--- src/rtl/joy_path_gen.sv ---
// Joystick path generator: walks cur_x/cur_y one unit per step toward a
// latched target, resolving y before x, paced by STEP_DIV clock cycles.
module joy_path_gen #(
  parameter int unsigned STEP_DIV = 4
) (
  input  logic       clk,
  input  logic       reset,
  input  logic       start,
  input  logic [7:0] tgt_x,
  input  logic [7:0] tgt_y,
  input  logic       home,
  output logic [1:0] positions,
  output logic       step,
  output logic       busy,
  output logic       done,
  output logic [7:0] cur_x,
  output logic [7:0] cur_y
);

  localparam int unsigned CW = 8;
  localparam logic [CW-1:0] CNT_LOAD = CW'(STEP_DIV - 1);

  localparam logic [1:0] CODE_UP    = 2'b00;
  localparam logic [1:0] CODE_DOWN  = 2'b01;
  localparam logic [1:0] CODE_LEFT  = 2'b10;
  localparam logic [1:0] CODE_RIGHT = 2'b11;

  typedef enum logic [1:0] {
    IDLE = 2'd0,
    RUN  = 2'd1,
    DONE = 2'd2
  } state_t;

  state_t        state_q, state_n;
  logic [CW-1:0] cnt_q, cnt_n;
  logic [7:0]    tx_q, tx_n;
  logic [7:0]    ty_q, ty_n;
  logic [7:0]    cx_n, cy_n;
  logic [1:0]    pos_n;
  logic          step_n, busy_n, done_n;

  // State and registered outputs
  always_ff @(posedge clk) begin
    if (reset) begin
      state_q   <= IDLE;
      cnt_q     <= '0;
      tx_q      <= '0;
      ty_q      <= '0;
      cur_x     <= '0;
      cur_y     <= '0;
      positions <= CODE_UP;
      step      <= 1'b0;
      busy      <= 1'b0;
      done      <= 1'b0;
    end else begin
      state_q   <= state_n;
      cnt_q     <= cnt_n;
      tx_q      <= tx_n;
      ty_q      <= ty_n;
      cur_x     <= cx_n;
      cur_y     <= cy_n;
      positions <= pos_n;
      step      <= step_n;
      busy      <= busy_n;
      done      <= done_n;
    end
  end

  // Next-state and next-output logic
  always_comb begin
    state_n = state_q;
    cnt_n   = cnt_q;
    tx_n    = tx_q;
    ty_n    = ty_q;
    cx_n    = cur_x;
    cy_n    = cur_y;
    pos_n   = positions;
    step_n  = 1'b0;
    done_n  = 1'b0;

    case (state_q)
      IDLE: begin
        if (start) begin
          tx_n    = tgt_x;
          ty_n    = tgt_y;
          cnt_n   = '0;
          state_n = RUN;
        end
      end
      RUN: begin
        if (cnt_q != '0) begin
          cnt_n = cnt_q - CW'(1);
        end else if (cur_y != ty_q) begin
          // Comparison-selected direction cannot overshoot, so no wrap is possible
          step_n = 1'b1;
          cnt_n  = CNT_LOAD;
          if (ty_q > cur_y) begin
            pos_n = CODE_UP;
            cy_n  = cur_y + 8'd1;
          end else begin
            pos_n = CODE_DOWN;
            cy_n  = cur_y - 8'd1;
          end
        end else if (cur_x != tx_q) begin
          step_n = 1'b1;
          cnt_n  = CNT_LOAD;
          if (tx_q > cur_x) begin
            pos_n = CODE_RIGHT;
            cx_n  = cur_x + 8'd1;
          end else begin
            pos_n = CODE_LEFT;
            cx_n  = cur_x - 8'd1;
          end
        end else begin
          state_n = DONE;
          done_n  = 1'b1;
        end
      end
      DONE: begin
        state_n = IDLE;
      end
      default: begin
        state_n = IDLE;
      end
    endcase

    // home aborts any move and overrides start
    if (home) begin
      state_n = IDLE;
      cnt_n   = '0;
      cx_n    = '0;
      cy_n    = '0;
      step_n  = 1'b0;
      done_n  = 1'b0;
    end

    busy_n = (state_n != IDLE);
  end

endmodule
--- config.mk ---
export PLATFORM = asap7
export DESIGN_NAME = joy_path_gen
export DESIGN_NICKNAME = d
export VERILOG_FILES = /design/src/rtl/joy_path_gen.sv
export SDC_FILE = /design/constraint.sdc
export NUM_CORES = 1
export LEC_CHECK = 0
export ABC_AREA = 0
export BUFFER_PORTS_ARGS = -buffer_cell BUFx2_ASAP7_75t_R
export CAP_MARGIN = 20
export CORE_ASPECT_RATIO = 1.75
export CORE_MARGIN = 0.75
export CORE_UTILIZATION = 59
export CORNER = BC
export CTS_BUF_LIST = BUFx16f_ASAP7_75t_R
export DETAILED_ROUTE_END_ITERATION = 6
export PLACE_DENSITY = 0.82
export REMOVE_ABC_BUFFERS = 1
export SKIP_LAST_GASP = 1
export SLEW_MARGIN = 15
export SYNTH_ARGS = -nofsm -noshare
export SYNTH_HDL_FRONTEND = slang
export SYNTH_SLANG_ARGS = --single-unit
--- constraint.sdc ---
# times in ps, capacitances in fF
create_clock -name clk -period 370 [get_ports clk]
set_clock_uncertainty 20 [all_clocks]
set_input_delay 0 -clock clk [delete_from_list [all_inputs] [get_ports clk]]
set_output_delay 0 -clock clk [all_outputs]
set_load 3 [all_outputs]
==> results of run 1 <==
per-layer routing:
metal | up-vias | wire length (um) | global-route usage, %
M6 | 0 | 0 | 0
M7 | - | 0 | 0
M5 | 0 | 21 | 3.00
M1 | 1333 | - | -
M4 | 29 | 66 | 2.84
M2 | 1767 | 294 | 22.7
M3 | 187 | 482 | 25.1
state kept, by name, summed over array words and instances (netlist names), 2 cells and up:
name       count
cnt_q          8
state_q        2
cur_y          8
positions      2
ty_q           8
tx_q           8
cur_x          8
per-stage QoR:
step | power, uW | hold slack (ps) | worst slack (ps)
global placement | 331 | -6.05 | 24.5
detailed placement | 332 | -5.81 | 19.8
floorplan | 316 | -23.7 | 21.7
finish | 578 | 3.71 | 18.9
global route | 589 | 2.60 | 11.7
CTS | 576 | 3.03 | 20.9
worst min-delay path by stage:
stage	cells after the start	to	slack, ps
6_report	5	tx_q[2]$_SDFFE_PP0P_	4
5_1_grt	5	ty_q[3]$_SDFFE_PP0P_	3
4_1_cts	5	ty_q[5]$_SDFFE_PP0P_	3
3_5_place_dp	2	positions[1]$_SDFFE_PP0P_	-6
3_3_place_gp	2	positions[1]$_SDFFE_PP0P_	-6
2_1_floorplan	1	positions[1]$_SDFFE_PP0P_	-24
synth_stat cells, drive strengths merged:
library cell	instances
AND3	19
OA22	2
NAND2	35
XNOR2	18
OAI21	10
OA33	2
BUF	19
NOR2	10
OA211	26
AOI211	1
AO32	3
AO21	9
AO211	1
AO221	1
AOI22	2
INV	44
OR4	4
FA	2
AND5	5
OR5	3
NAND3	2
AOI221	1
OR2	5
AOI21	6
AND2	15
OAI22	2
AO22	2
OA21	13
DFFHQN	47
OR3	21
AND4	7
where the power goes:
part	leakage, uW	total [uW]	internal [uW]	switching [uW]
combinational	0.0258	132	67.8	64.2
sequential	0.00767	211	202	9.69
clock	0.00207	235	150	84.5
total	0.0355	578	420	158
area by class of cell:
class                           count  area [um2]
Multi-Input combinational cell    227        25.5
Fill cell                         330        18.0
Sequential cell                    47        13.7
Timing Repair Buffer              100        7.38
Tap cell                           82        2.39
Inverter                           44        2.07
Clock buffer                        6        1.92
Clock inverter                      2       0.160
critical path, delay by kind of cell, from the launching register on:
kind | cells | cell delay [ps]
compound gates | 6 | 121
simple gates | 3 | 74
flops | 1 | 48
buf+inv | 2 | 30
xor+xnor | 1 | 28
fa+ha+maj | 1 | 20
timing repair:
item                                   in CTS  in global routing
endpoints found under the hold margin      23                  0
setup buffers                               0                  0
hold buffers                               54                  0
logic make-up (layout without fill, tap and decap cells):
logic type,after synthesis,after routing,synth area share (%)
AOI/OAI and AO/OA,81,81,22.1
adders and majority gates,2,2,0.945
DFF,47,47,31.7
buffers and inverters,63,152,9.18
and+or+nand+nor,126,126,29.2
xor gates and xnor gates,18,18,6.85
==> impl_metrics.yaml, run 1 <==
setup_path:
  cp.required_ps: 373
  critPathLaunchType: "flop"
  crit_end: "cur_y[6]$_SDFFE_PP0P_"
  cpMostUsedCell: "OA211x2"
  cpMaxStageDelayCell: "DFFHQNx1"
  critPathCaptureType: "flop"
  rr_startpoint: "cur_y[6]$_SDFFE_PP0P_"
  critPathArrivalTime_ps: 354
  crit_start: "cur_y[6]$_SDFFE_PP0P_"
  max_stage_delay_ps: 48
  cp_max_fo: 5
  reg2reg_depth: 13
  worstPathCellList: "XNOR2x2 > OA211x2 > AND3x2 > OA21x2 > OAI21x1 > INVx2 > FAx1 > INVx1 > OR5x1 > OA211x2 > AO21x1 > OR3x1 > AOI21x1"
  r2r_slack_ps: 19
  crit_type: "reg2reg"
  reg2reg_to: "cur_y[6]$_SDFFE_PP0P_"
timing:
  grt_setup_unrepaired: "no"
  period_share_pct: 94.9
  slew_headroom_pct: 62.0
  setup_tns_ps: 0
  finalSetupViolCount: 0
  fmax_mhz: 2850
  finalMaxSlewViolations: 0
  fin_crit_ps: 351
  hold_viol_final: 0
  worstMarginPinSlew_ps: 122
synth:
  synth_top_area_share_pct: 31.7
  synth_area_um2: 43.2
  synth.top_cells.by_area: "DFFHQNx1 32%, OA211x2 7.0%, NAND2x1 6.5%"
  synth-seq-cells: 47
  yosysUniqueCellTypes: 45
  ys_seq_area_share_pct: 31.7
  syn-instance-count: 337
  synth_top_area_cell: "DFFHQNx1"
  syn_avg_cell_area_um2: 0.128
  ys_warn_count: 1
cts:
  clk_latency_ps: 33
  cts-root-buf: "BUFx16f"
  tritoncts: "built"
  cts.clk_slew.worst_paths_ps: 11
  numClockSinks: 47
  htree_levels: 2
  cts_buffers: 5
  clock_path_buffers: 2
  cts_resized: 0
floorplan:
  start_util_pct: 60.7
  fp-row-count: 41
  fp.dieW_um: 7.97
  dieArea_um2: 102
  io_pins: 41
  dieHeight_um: 12.8
  core_region_area_um2: 71.1
placed_design:
  dp_cells: 446
  numPortBuffers: 40
  place_congestion: 0.496
  hpwl_um: 575
  placed_area_um2: 47.1
pwr:
  p_per_area_nw_per_um2: 10900
  power_leakage_uw: 0.0355
  vdd_drop_max_v: 0.00356
cells_and_area:
  finalNetCount: 447
  syn2layout_area_growth_pct: 23.0
  drive_gt1_share_pct: 49.5
  post-route-util_pct: 74.7
  fin_area_um2: 53.2
  diodes: 0
  post_layout_nonfiller_instances: 508
  layout_commonest_cell: "BUFx2"
  final_cell_mix: "94 x BUFx2, 47 x DFFHQNx1, 35 x INVx1"
drt:
  wire_per_inst_um: 1.70
  drt_iter0_markers: 103
  via_per_inst: 6.53
  drt_pass1_iterations: 4
  via_count: 3316
  drc: 0
  drt.antenna.violating_nets: 0
  routed_wl_um: 864
grt:
  grt_pass1_vias: 3266
  grt_pass1_wl_um: 1440
  grt_overflow_total: 0
  grt_usage_pct: 11.1
  grt_max_degree: 35
hold_path:
  hold_path.class: "in2reg"
  min_from: "tgt_x[2]"
status:
  status: "completed"
job:
  drv_cap: 0
(Power assumes the default switching activity.)
==> inputs of run 2 (changes only) <==
==> constraint.sdc (replaced) <==
# times in ps, capacitances in fF
create_clock -name clk -period 400 [get_ports clk]
set_clock_uncertainty 20 [all_clocks]
set_input_delay 0 -clock clk [delete_from_list [all_inputs] [get_ports clk]]
set_output_delay 0 -clock clk [all_outputs]
set_load 3 [all_outputs]
==> run 2 against run 1 <==
Power fell by 11%. Setup slack improved by 30 ps. Utilization shrank 0.33 points. Hold slack improved by 0.42 ps. Critical path type unchanged. Global-route usage fell by 0.12 points. Combinational power shrank 8%. Largest cell class unchanged. Critical path depth stayed put.
==> impl_metrics.yaml, run 2 (synthesis gave the netlist of run 1 again) <==
cts:
  clk_latency_ps: 33
  post-cts-setup-buffers: 0
  cts.clk_slew.worst_paths_ps: 10
  cts_buffers: 5
  clock_path_buffers: 2
  cts_resized: 0
  htree_levels: 2
  tritoncts: "built"
  cts-root-buf: "BUFx16f"
  numClockSinks: 47
hold_path:
  whs_endpoint: "tx_q[1]$_SDFFE_PP0P_"
  min_from: "tgt_x[1]"
  worstHoldPathCells: 5
  hold_path.class: "in2reg"
setup_path:
  cp_max_fo: 5
  reg2reg_depth: 13
  critPathLaunchType: "flop"
  cp.required_ps: 402
  critPathTopFamily: "compound AO/OA/AOI/OAI gates"
  max_stage_delay_ps: 47
  worstPathCellList: "XNOR2x2 > OA211x2 > AND3x2 > OA21x2 > OAI21x1 > INVx2 > FAx1 > INVx1 > OR5x1 > OA211x2 > AO21x1 > OR3x1 > AOI21x1"
  cpMostUsedCell: "OA211x2"
  critPathCaptureType: "flop"
  crit_type: "reg2reg"
  critPathArrivalTime_ps: 353
  r2r_slack_ps: 49
  cpMaxStageDelayCell: "DFFHQNx1"
  reg2reg_to: "cur_y[6]$_SDFFE_PP0P_"
  rr_startpoint: "cur_y[6]$_SDFFE_PP0P_"
  critical_path_buf_inv_count: 2
cells_and_area:
  fill_cells: 353
  syn2layout_area_growth_pct: 22.5
  diodes: 0
  post-route-util_pct: 74.4
  finalNetCount: 447
  layout_commonest_cell: "BUFx2"
  post_layout_nonfiller_instances: 508
  drive_gt1_share_pct: 49.5
  final_cell_mix: "94 x BUFx2, 47 x DFFHQNx1, 35 x INVx1"
pwr:
  vdd_drop_max_v: 0.00473
  power_leakage_uw: 0.0353
  p_per_area_nw_per_um2: 9690
  power_uw: 513
timing:
  setup_tns_ps: 0
  finalSetupViolCount: 0
  period_share_pct: 87.7
  slew_headroom_pct: 63.5
  grt_setup_unrepaired: "no"
  fin_crit_ps: 351
  finalMaxSlewViolations: 0
  fmax_mhz: 2850
  hold_viol_final: 0
  worstMarginPinSlew_ps: 117
floorplan:
  fp-row-count: 41
  start_util_pct: 60.7
  fp.dieW_um: 7.97
  dieArea_um2: 102
  core_region_area_um2: 71.1
  io_pins: 41
  dieHeight_um: 12.8
grt:
  grt_pass1_vias: 3348
  grt_usage_pct: 11.0
  grt_overflow_total: 0
  grt_max_degree: 35
  grt_pass1_wl_um: 1420
status:
  status: "completed"
drt:
  drt_iter0_markers: 53
  drt.antenna.violating_nets: 0
  wire_per_inst_um: 1.63
  drt_pass1_iterations: 4
  via_count: 3312
  drc: 0
  routed_wl_um: 830
  via_per_inst: 6.52
placed_design:
  numPortBuffers: 40
  hpwl_um: 567
  place_congestion: 0.503
  dp_cells: 446
job:
  drv_cap: 0
-- run 2: cell types whose count changed in the layout (fill, tap and decap cells not counted) --
cell     previous run  this run
INVx3               1         2
INVx5               1         0
INVx6               0         1
BUFx16f             6         5
-- run 2: timing repair --
item | 4_1_cts | 5_1_grt
hold buffers | 54 | 0
endpoints found under the setup margin | 0 | 0
endpoints found under the hold margin | 24 | 0
-- run 2: metrics by stage --
| stage | worst slack (ps) | area, um2 | hold slack (ps) |
|---|---|---|---|
| 5_1_grt | 41.1 | 52.9 | 3.33 |
| 3_3_place_gp | 54.2 | 47.1 | -6.61 |
| 2_1_floorplan | 51.7 | 41.3 | -23.7 |
| 3_5_place_dp | 49.7 | 47.1 | -6.44 |
| 4_1_cts | 50.7 | 52.9 | 2.55 |
| 6_report | 49.1 | 52.9 | 4.14 |
-- run 2: how the worst max path moves through the flow --
stage | startpoint | endpoint | slack [ps] | cells past startpoint
2_1_floorplan | cur_y[1]$_SDFFE_PP0P_ | cur_y[6]$_SDFFE_PP0P_ | 52 | 13
3_3_place_gp | cur_y[6]$_SDFFE_PP0P_ | cur_y[6]$_SDFFE_PP0P_ | 54 | 13
3_5_place_dp | cur_y[6]$_SDFFE_PP0P_ | cur_y[6]$_SDFFE_PP0P_ | 50 | 13
4_1_cts | cur_y[6]$_SDFFE_PP0P_ | cur_y[6]$_SDFFE_PP0P_ | 51 | 13
5_1_grt | cur_y[6]$_SDFFE_PP0P_ | cur_y[6]$_SDFFE_PP0P_ | 41 | 13
6_report | cur_y[6]$_SDFFE_PP0P_ | cur_y[6]$_SDFFE_PP0P_ | 49 | 13
-- run 2: power breakdown --
part	switching, uW	internal, uW	total, uW
registers	8.97	187	196
clock network	77.4	118	196
logic	58.7	62.7	121
total	145	368	513
-- run 2: area by class of cell --
class | instances | area [um2] | share of cell area [%]
Multi-Input combinational cell | 227 | 25.5 | 48.2
Sequential cell | 47 | 13.7 | 25.9
Timing Repair Buffer | 100 | 7.38 | 13.9
Tap cell | 82 | 2.39 | 4.52
Inverter | 44 | 2.07 | 3.91
Clock buffer | 5 | 1.60 | 3.03
Clock inverter | 3 | 0.248 | 0.468
-- run 2: tightest hold or removal path, stage by stage --
cell	delay, ps
BUFx2	10
BUFx2	12
BUFx2	12
OA211x2	20
BUFx2	13
-- run 2: per-layer routing --
| layer | routed length, um | share of wire [%] | GRT usage, % |
|---|---|---|---|
| M2 | 280 | 34 | 21.9 |
| M3 | 469 | 57 | 25.2 |
| M4 | 59 | 7.1 | 2.71 |
| M5 | 21 | 2.5 | 3.04 |
| M6 | 0 | 0 | 0 |
| M7 | 0 | 0 | 0 |
